File: config.mk
export PLATFORM = ihp-sg13g2
export DESIGN_NAME = uart_core
export DESIGN_NICKNAME = d
export VERILOG_FILES = /design/src/rtl/uart_core.sv
export SDC_FILE = /design/constraint.sdc
export NUM_CORES = 1
export LEC_CHECK = 0
export ABC_CLOCK_PERIOD_IN_PS = 2300
export BUFFER_PORTS_ARGS = -buffer_cell sg13g2_buf_4
export CAP_MARGIN = 5
export CORE_ASPECT_RATIO = 1.2
export CORE_UTILIZATION = 30
export DETAILED_ROUTE_END_ITERATION = 12
export GPL_TIMING_DRIVEN = 0
export PLACE_DENSITY = 0.57
export SLEW_MARGIN = 20
export SYNTH_ARGS = -nofsm -noshare
export SYNTH_HDL_FRONTEND = slang
export SYNTH_SLANG_ARGS = --single-unit
File: constraint.sdc
create_clock -name Clk -period 2.3 [get_ports Clk]
set_input_delay 0.69 -clock Clk [delete_from_list [all_inputs] [get_ports Clk]]
set_output_delay 0.69 -clock Clk [all_outputs]
set_load 0.02 [all_outputs]
File: src/rtl/uart_core.sv
// Full-duplex UART core with 16x oversampling, optional parity, one or two stop
// bits and an internal loopback path from the transmitter to the receiver.
module uart_core #(
  parameter int unsigned DATA_W = 8,
  parameter int unsigned DIV_W  = 16
) (
  input  logic              Clk,
  input  logic              Rst_n,
  input  logic [DIV_W-1:0]  BaudDiv,
  input  logic              ParityEn,
  input  logic              ParityOdd,
  input  logic              TwoStop,
  input  logic              Loopback,
  input  logic [DATA_W-1:0] TxData,
  input  logic              TxValid,
  output logic              TxReady,
  output logic              Tx,
  input  logic              Rx,
  output logic [DATA_W-1:0] RxData,
  output logic              RxValid,
  input  logic              RxReady,
  output logic              RxParityErr,
  output logic              RxFrameErr,
  output logic              RxOverrun
);

  typedef enum logic [2:0] {IDLE, START, DATA, PARITY, STOP} uartState_e;

  localparam logic [3:0] LAST_BIT = 4'(DATA_W - 1);

  // Tick generator; the divisor is latched at each wrap so a new BaudDiv
  // never strands the counter above the compare value.
  logic [DIV_W-1:0] divCnt;
  logic [DIV_W-1:0] divLat;
  logic             tick;

  assign tick = (divCnt == divLat);

  always_ff @(posedge Clk or negedge Rst_n) begin
    if (!Rst_n) begin
      divCnt <= '0;
      divLat <= '0;
    end else if (tick) begin
      divCnt <= '0;
      divLat <= BaudDiv;
    end else begin
      divCnt <= divCnt + 1'b1;
    end
  end

  // Transmitter
  uartState_e        txState, txStateNext;
  logic [3:0]        txTick, txTickNext;
  logic [3:0]        txBit, txBitNext;
  logic [DATA_W-1:0] txShift, txShiftNext;
  logic              txParBit, txParBitNext;
  logic              txParEn, txParEnNext;
  logic              txTwoStop, txTwoStopNext;
  logic              txStop2, txStop2Next;
  logic              txLine, txLineNext;
  logic              txBitEnd;

  assign txBitEnd = (txState != IDLE) && tick && (txTick == 4'hF);

  always_comb begin
    txStateNext   = txState;
    txTickNext    = txTick;
    txBitNext     = txBit;
    txShiftNext   = txShift;
    txParBitNext  = txParBit;
    txParEnNext   = txParEn;
    txTwoStopNext = txTwoStop;
    txStop2Next   = txStop2;
    txLineNext    = 1'b1;

    if (txState != IDLE && tick) txTickNext = txTick + 1'b1;

    case (txState)
      IDLE: begin
        if (TxValid) begin
          txStateNext   = START;
          txShiftNext   = TxData;
          txParBitNext  = (^TxData) ^ ParityOdd;
          txParEnNext   = ParityEn;
          txTwoStopNext = TwoStop;
          txTickNext    = '0;
          txBitNext     = '0;
          txStop2Next   = 1'b0;
        end
      end
      START: begin
        if (txBitEnd) txStateNext = DATA;
      end
      DATA: begin
        if (txBitEnd) begin
          txShiftNext = txShift >> 1;
          if (txBit == LAST_BIT) begin
            txStateNext = txParEn ? PARITY : STOP;
          end else begin
            txBitNext = txBit + 1'b1;
          end
        end
      end
      PARITY: begin
        if (txBitEnd) txStateNext = STOP;
      end
      STOP: begin
        if (txBitEnd) begin
          if (txTwoStop && !txStop2) txStop2Next = 1'b1;
          else                       txStateNext = IDLE;
        end
      end
      default: txStateNext = IDLE;
    endcase

    // Line level is registered from the next state so Tx is glitch-free.
    case (txStateNext)
      START:   txLineNext = 1'b0;
      DATA:    txLineNext = txShiftNext[0];
      PARITY:  txLineNext = txParBitNext;
      default: txLineNext = 1'b1;
    endcase
  end

  always_ff @(posedge Clk or negedge Rst_n) begin
    if (!Rst_n) begin
      txState   <= IDLE;
      txTick    <= '0;
      txBit     <= '0;
      txShift   <= '0;
      txParBit  <= 1'b0;
      txParEn   <= 1'b0;
      txTwoStop <= 1'b0;
      txStop2   <= 1'b0;
      txLine    <= 1'b1;
    end else begin
      txState   <= txStateNext;
      txTick    <= txTickNext;
      txBit     <= txBitNext;
      txShift   <= txShiftNext;
      txParBit  <= txParBitNext;
      txParEn   <= txParEnNext;
      txTwoStop <= txTwoStopNext;
      txStop2   <= txStop2Next;
      txLine    <= txLineNext;
    end
  end

  // Receive source selection and loopback mode
  uartState_e rxState, rxStateNext;
  logic       lbReg;
  logic       rxMeta, rxSync;
  logic       rxSrc;

  always_ff @(posedge Clk or negedge Rst_n) begin
    if (!Rst_n) begin
      lbReg  <= 1'b0;
      rxMeta <= 1'b1;
      rxSync <= 1'b1;
    end else begin
      rxMeta <= Rx;
      rxSync <= rxMeta;
      if (txState == IDLE && rxState == IDLE) lbReg <= Loopback;
    end
  end

  assign rxSrc   = lbReg ? txLine : rxSync;
  assign Tx      = lbReg | txLine;
  assign TxReady = (txState == IDLE);

  // Receiver
  logic [3:0]        rxTick, rxTickNext;
  logic [3:0]        rxBit, rxBitNext;
  logic [DATA_W-1:0] rxShift, rxShiftNext;
  logic              rxParEn, rxParEnNext;
  logic              rxParOdd, rxParOddNext;
  logic              rxParErrAcc, rxParErrAccNext;
  logic              rxSample;
  logic              rxDone;

  // Start bit is checked at its mid-point (8th tick); later bits every 16.
  assign rxSample = tick && (rxState != IDLE) &&
                    ((rxState == START) ? (rxTick == 4'd7) : (rxTick == 4'hF));

  always_comb begin
    rxStateNext     = rxState;
    rxTickNext      = rxTick;
    rxBitNext       = rxBit;
    rxShiftNext     = rxShift;
    rxParEnNext     = rxParEn;
    rxParOddNext    = rxParOdd;
    rxParErrAccNext = rxParErrAcc;
    rxDone          = 1'b0;

    if (rxState != IDLE && tick) rxTickNext = rxTick + 1'b1;

    case (rxState)
      IDLE: begin
        if (!rxSrc) begin
          rxStateNext     = START;
          rxTickNext      = '0;
          rxBitNext       = '0;
          rxParEnNext     = ParityEn;
          rxParOddNext    = ParityOdd;
          rxParErrAccNext = 1'b0;
        end
      end
      START: begin
        if (rxSample) begin
          rxTickNext  = '0;
          rxStateNext = rxSrc ? IDLE : DATA;
        end
      end
      DATA: begin
        if (rxSample) begin
          rxShiftNext = {rxSrc, rxShift[DATA_W-1:1]};
          if (rxBit == LAST_BIT) begin
            rxStateNext = rxParEn ? PARITY : STOP;
          end else begin
            rxBitNext = rxBit + 1'b1;
          end
        end
      end
      PARITY: begin
        if (rxSample) begin
          rxParErrAccNext = rxSrc ^ (^rxShift) ^ rxParOdd;
          rxStateNext     = STOP;
        end
      end
      STOP: begin
        if (rxSample) begin
          rxDone      = 1'b1;
          rxStateNext = IDLE;
        end
      end
      default: rxStateNext = IDLE;
    endcase
  end

  always_ff @(posedge Clk or negedge Rst_n) begin
    if (!Rst_n) begin
      rxState     <= IDLE;
      rxTick      <= '0;
      rxBit       <= '0;
      rxShift     <= '0;
      rxParEn     <= 1'b0;
      rxParOdd    <= 1'b0;
      rxParErrAcc <= 1'b0;
    end else begin
      rxState     <= rxStateNext;
      rxTick      <= rxTickNext;
      rxBit       <= rxBitNext;
      rxShift     <= rxShiftNext;
      rxParEn     <= rxParEnNext;
      rxParOdd    <= rxParOddNext;
      rxParErrAcc <= rxParErrAccNext;
    end
  end

  // Completion takes priority over a same-cycle consume.
  always_ff @(posedge Clk or negedge Rst_n) begin
    if (!Rst_n) begin
      RxData      <= '0;
      RxValid     <= 1'b0;
      RxParityErr <= 1'b0;
      RxFrameErr  <= 1'b0;
      RxOverrun   <= 1'b0;
    end else if (rxDone) begin
      RxData      <= rxShift;
      RxParityErr <= rxParErrAcc;
      RxFrameErr  <= ~rxSrc;
      RxValid     <= 1'b1;
      RxOverrun   <= RxValid & ~RxReady;
    end else if (RxValid && RxReady) begin
      RxValid <= 1'b0;
    end
  end

endmodule

== Word level (Yosys, flattened, before mapping) ==
Cells that the tools add are included.

* Add/subtract/negate cells: 5
* Equal/unequal tests: 29
* Multiplexer cells: 53
* Bitwise gates (word level): 7
* Reductions and logical operators: 28

{| class="wikitable"
|+ Operator list
! kind !! number
|-
| $mux W4 || 12
|-
| $mux W3 || 15
|-
| $pmux W3 S5 || 2
|-
| $ne A2 B2 Y1 const B || 12
|-
| $pmux W4 S2 || 3
|-
| $eq A3 B2 Y1 const B || 6
|-
| $add A16 B1 Y16 const B || 1
|-
| $add A4 B1 Y4 const B || 4
|-
| $eq A16 B16 Y1 || 1
|-
| $mux W16 || 1
|-
| $mux W8 || 2
|-
| $pmux W8 S2 || 1
|-
| $reduce_xor A8 Y1 || 2
|-
| $mux W1 || 13
|-
| $eq A4 B3 Y1 const B || 3
|-
| $reduce_and A4 Y1 || 3
|-
| $reduce_bool A2 Y1 || 5
|-
| $eq A3 B1 Y1 const B || 3
|-
| $eq A4 B4 Y1 const B || 2
|-
| $logic_and A1 B1 Y1 || 7
|-
| $eq A3 B3 Y1 const B || 2
|-
| $logic_not A3 Y1 || 2
|-
| $reduce_and A2 Y1 || 3
|-
| $reduce_and A3 Y1 || 2
|-
| other kinds (10) || 15
|}

* Register bits: 93

== Depth between registers and ports, before layout ==
* Word-level depth: 7
* Mapped depth: 10

== Least setup slack after synthesis ==
No wires, ideal clock.

* Path kind: input to register
* Start point: in TxData[3]
* End point: reg txLine
* Setup time: 122 ps
* Data arrival time: 1351 ps
* Setup slack: 827 ps
* Cell stages on the path: 7
* Path through: xnor2_1 > xnor2_1 > xnor2_1 > xnor2_1 > o21ai_1 > nand2b_1 > mux2_1

* Cells in the longest elaborated chain, start to end: 5

{| class="wikitable"
|+ Ends and longest elaborated chain
! element !! RTL line !! RTL
|-
| start, declared || 14 || <nowiki>input logic [DATA_W-1:0] TxData,</nowiki>
|-
| $reduce_xor A8 Y1 || 83 || <nowiki>txParBitNext = (^TxData) ^ ParityOdd;</nowiki>
|-
| $xor A1 B1 Y1 || 83 ||
|-
| $mux W1 || 80 || <nowiki>if (TxValid) begin</nowiki>
|-
| $mux W1 || 78 || <nowiki>case (txState)</nowiki>
|-
| net txParBitNext || 56 || <nowiki>logic txParBit, txParBitNext;</nowiki>
|-
| $pmux W1 S3 || 117 || <nowiki>case (txStateNext)</nowiki>
|-
| end signal, assigned || 145 || <nowiki>txLine <= txLineNext;</nowiki>
|-
| end, declared || 60 || <nowiki>logic txLine, txLineNext;</nowiki>
|}

The timed path passes the listed nets, and every way through them passes these cells.
A chain may end at the register's enable or synchronous reset.

== Worst setup path in the final report ==
* Start point: reg divCnt[8]
* End point: reg divLat[0]

* Cells in the longest elaborated chain, start to end: 1

{| class="wikitable"
|+ Ends and longest elaborated chain
! element !! RTL line !! RTL
|-
| start, declared || 33 || <nowiki>logic [DIV_W-1:0] divCnt;</nowiki>
|-
| start signal, assigned || 47 || <nowiki>divCnt <= divCnt + 1'b1;</nowiki>
|-
| $eq A16 B16 Y1 || 37 || <nowiki>assign tick = (divCnt == divLat);</nowiki>
|-
| end signal, assigned || 45 || <nowiki>divLat <= BaudDiv;</nowiki>
|-
| end, declared || 34 || <nowiki>logic [DIV_W-1:0] divLat;</nowiki>
|}

Every way passes these cells.

==> flow_summary.yaml <==
status:
  status: "finished with violations"
  violations: "fanout limit"
sta:
  hold_viol: 0
  drv_slew: 0
  whs_ns: 0.1995
  period_minus_slack_ns: 2.110
  fin_skew_ns: 0.005109
  finalCritPeriodShare: 0.9174
  fmax_ghz: 0.4739
  setup_viol: 0
  worst_pin_slew_ns: 0.3248
  max_slew_margin: 0.8705
  drv_fanout: 1
floorplanning:
  rows: 47
  start_util: 0.3078
  tapCellCount: 0
  dieArea_um2: 40350
  core-area_um2: 26780
  die_h_um: 216.6
  die_w_um: 186.3
  io_pins: 47
power:
  powerDensity_nw_per_um2: 425.5
  leakage_nw: 1121
  ir_drop_v: 0.002793
placement:
  dp.cells: 503
  portBuffers: 46
  dp.final_hpwl_um: 10860
  gp_congestion: 0.4966
routing:
  ant_nets: 0
  top_layer: "Metal4"
  metal2_length_um: 7666
  drcViolationCount: 0
  routed-wl-metal4_um: 334
  firstDrtPassIters: 4
  totalWireLength_um: 14180
  vias: 3236
  drt_iter0_drc: 141
  wl_per_cell_um: 27.02
  vias_per_cell: 6.164
  metal3_length_um: 6182
global_routing:
  gr-total-overflow: 0
  grt_antenna_before_repair: 0
  grt_pass1_wl_um: 22750
  grt_pass1_vias: 3478
  track_usage: 0.04927
  grt_max_degree: 17
worst_setup_path:
  critPathSlowestCell: "dfrbpq_1"
  cp.required_ns: 2.48
  end_kind: "flip-flop"
  start_kind: "flip-flop"
  critical_path_class: "reg2reg"
  crit_chain: "xnor2_1, nand4_1, nor4_2, buf_2, buf_8, buf_1, buf_2, buf_1, buf_2, buf_1, mux2_1"
  r2r_setup_slack_ns: 0.19
  slowest_delay_ns: 0.24
  path_buf_inv: 7
  cp.arrival_ns: 2.29
  critPathMaxFanout: 8
  cp_top_family: "buffers and inverters"
logic_synthesis:
  yosysTopAreaCell: "dfrbpq_1"
  ys_types: 29
  synthTopCellsByArea: "dfrbpq_1 (55%), mux2_1 (9.5%), xnor2_1 (6.5%)"
  ys_warn_count: 1
  synth_top_area_frac: 0.5529
  syn_nets: 460
  syn_inst: 427
  synth_common_cells: "dfrbpq_1 (93), mux2_1 (43), xnor2_1 (37)"
  yosysMostFrequentCell: "dfrbpq_1"
  synthFlopType: "dfrbpq_1"
  seq_area_frac_synth: 0.5529
  ys_ff_latch: 93
  netlist_area_um2: 8241
  syn-mean-instance-area_um2: 19.30
clocking:
  cts_buffer_depth: 2
  cts-resized-gates: 0
  cts_buffers: 17
  clk_pin_slew_worst_paths_ns: 0.03
  cts_max_level: 4
  cts_tree: "done"
  holdBufCountCts: 0
  clock_latency_ns: 0.30
  cts_setup_buffers: 0
  root_buffer: "buf_8"
  cts_sinks: 93
final_layout:
  layout.cells.non_filler: 525
  n_antenna_cell: 0
  syn2layout_area_growth_pct: 20.23
  nets: 557
  drive_gt1_frac: 0.1543
  nFillCells: 1660
worst_hold_path:
  hp-class: "reg2reg"
run:
  maxCapViolCount: 0
==> cells by family after synthesis <==
family | Yosys count | share of synthesized area
AOI/OAI and AO/OA | 59 | 0.07019
xor gates and xnor gates | 52 | 0.09159
DFF | 93 | 0.5529
and+or+nand+nor | 138 | 0.1475
muxes | 43 | 0.09468
buffers and inverters | 42 | 0.04315
==> sequential cells by signal, indices dropped and copies added (netlist names), 3 cells and up <==
| register | count |
|---|---|
| divLat | 16 |
| RxData | 8 |
| rxShift | 8 |
| txBit | 4 |
| txShift | 8 |
| rxState | 3 |
| rxBit | 4 |
| rxTick | 4 |
| divCnt | 16 |
| txTick | 4 |
| txState | 3 |
==> where the power goes <==
part / internal (mW) / switching (mW) / total, mW
Sequential: 2.27 / 0.0490 / 2.32
Combinational: 0.171 / 0.187 / 0.358
Clock: 1.04 / 0.491 / 1.54
Total: 3.49 / 0.727 / 4.22
==> worst register-to-register path: cells and delay by family (launching register included) <==
family / cells / stage delay (ns)
xor gates and xnor gates: 1 / 0.12
muxes: 1 / 0.21
buffers and inverters: 7 / 1.09
DFF: 1 / 0.24
and+or+nand+nor: 2 / 0.33
==> path summary, 6_finish.rpt <==
| kind | endpoint | depth (start not counted) | start |
|---|---|---|---|
| hold reg to reg | rxSync | 0 | rxMeta |
| setup / recovery | divLat[0] | 11 | divCnt[8] |
| hold / removal | rxSync | 0 | rxMeta |
| max in group asynchronous | RxData[7] | 4 | Rst_n |
| setup reg to reg | divLat[0] | 11 | divCnt[8] |
| min in group asynchronous | divCnt[8] | 3 | Rst_n |
==> layout make-up <==
cell class                 count  area [µm²]  area share
clock buffer                  17       749.3     0.07563
sequential                    93        4556      0.4598
buffer                        22       246.8     0.02490
multi-input combinational    292        3329      0.3360
clock inverter                 3       16.33    0.001648
inverter                      20       108.9     0.01099
timing repair buffer          78       901.8     0.09101
==> metrics by stage <==
stage / setup slack, ns / util / power (mW) / TNS (ns) / cell area, µm²
6_report: 0.1899 / 0.3700 / 4.216 / 0 / 9908
5_1_grt: -0.007367 / 0.3700 / 4.360 / -0.02378 / 9908
4_1_cts: 0.03248 / 0.3694 / 4.246 / 0 / 9892
3_5_place_dp: 0.05645 / 0.3408 / 2.697 / 0 / 9126
3_3_place_gp: 0.5518 / 0.3327 / 2.672 / 0 / 8909
2_1_floorplan: 0.8271 / - / 2.565 / 0 / 8241
==> per-layer routing <==
layer,up-vias,global-route usage
Metal1,1714,-
Metal2,1480,0.1248
Metal5,-,0
Metal3,42,0.07613
Metal4,0,0.0002136
==> cell usage in the layout, fill, tap and decap left out, types with 17 or more instances in the layout <==
cell and instances:
a21oi_1 17, buf_1 40, buf_4 47, dfrbpq_1 93, inv_1 23, mux2_1 43, nand2_1 25, nand3_1 24
nor2_1 36, o21ai_1 26, xnor2_1 37
Power figures use the tool's default switching activity.
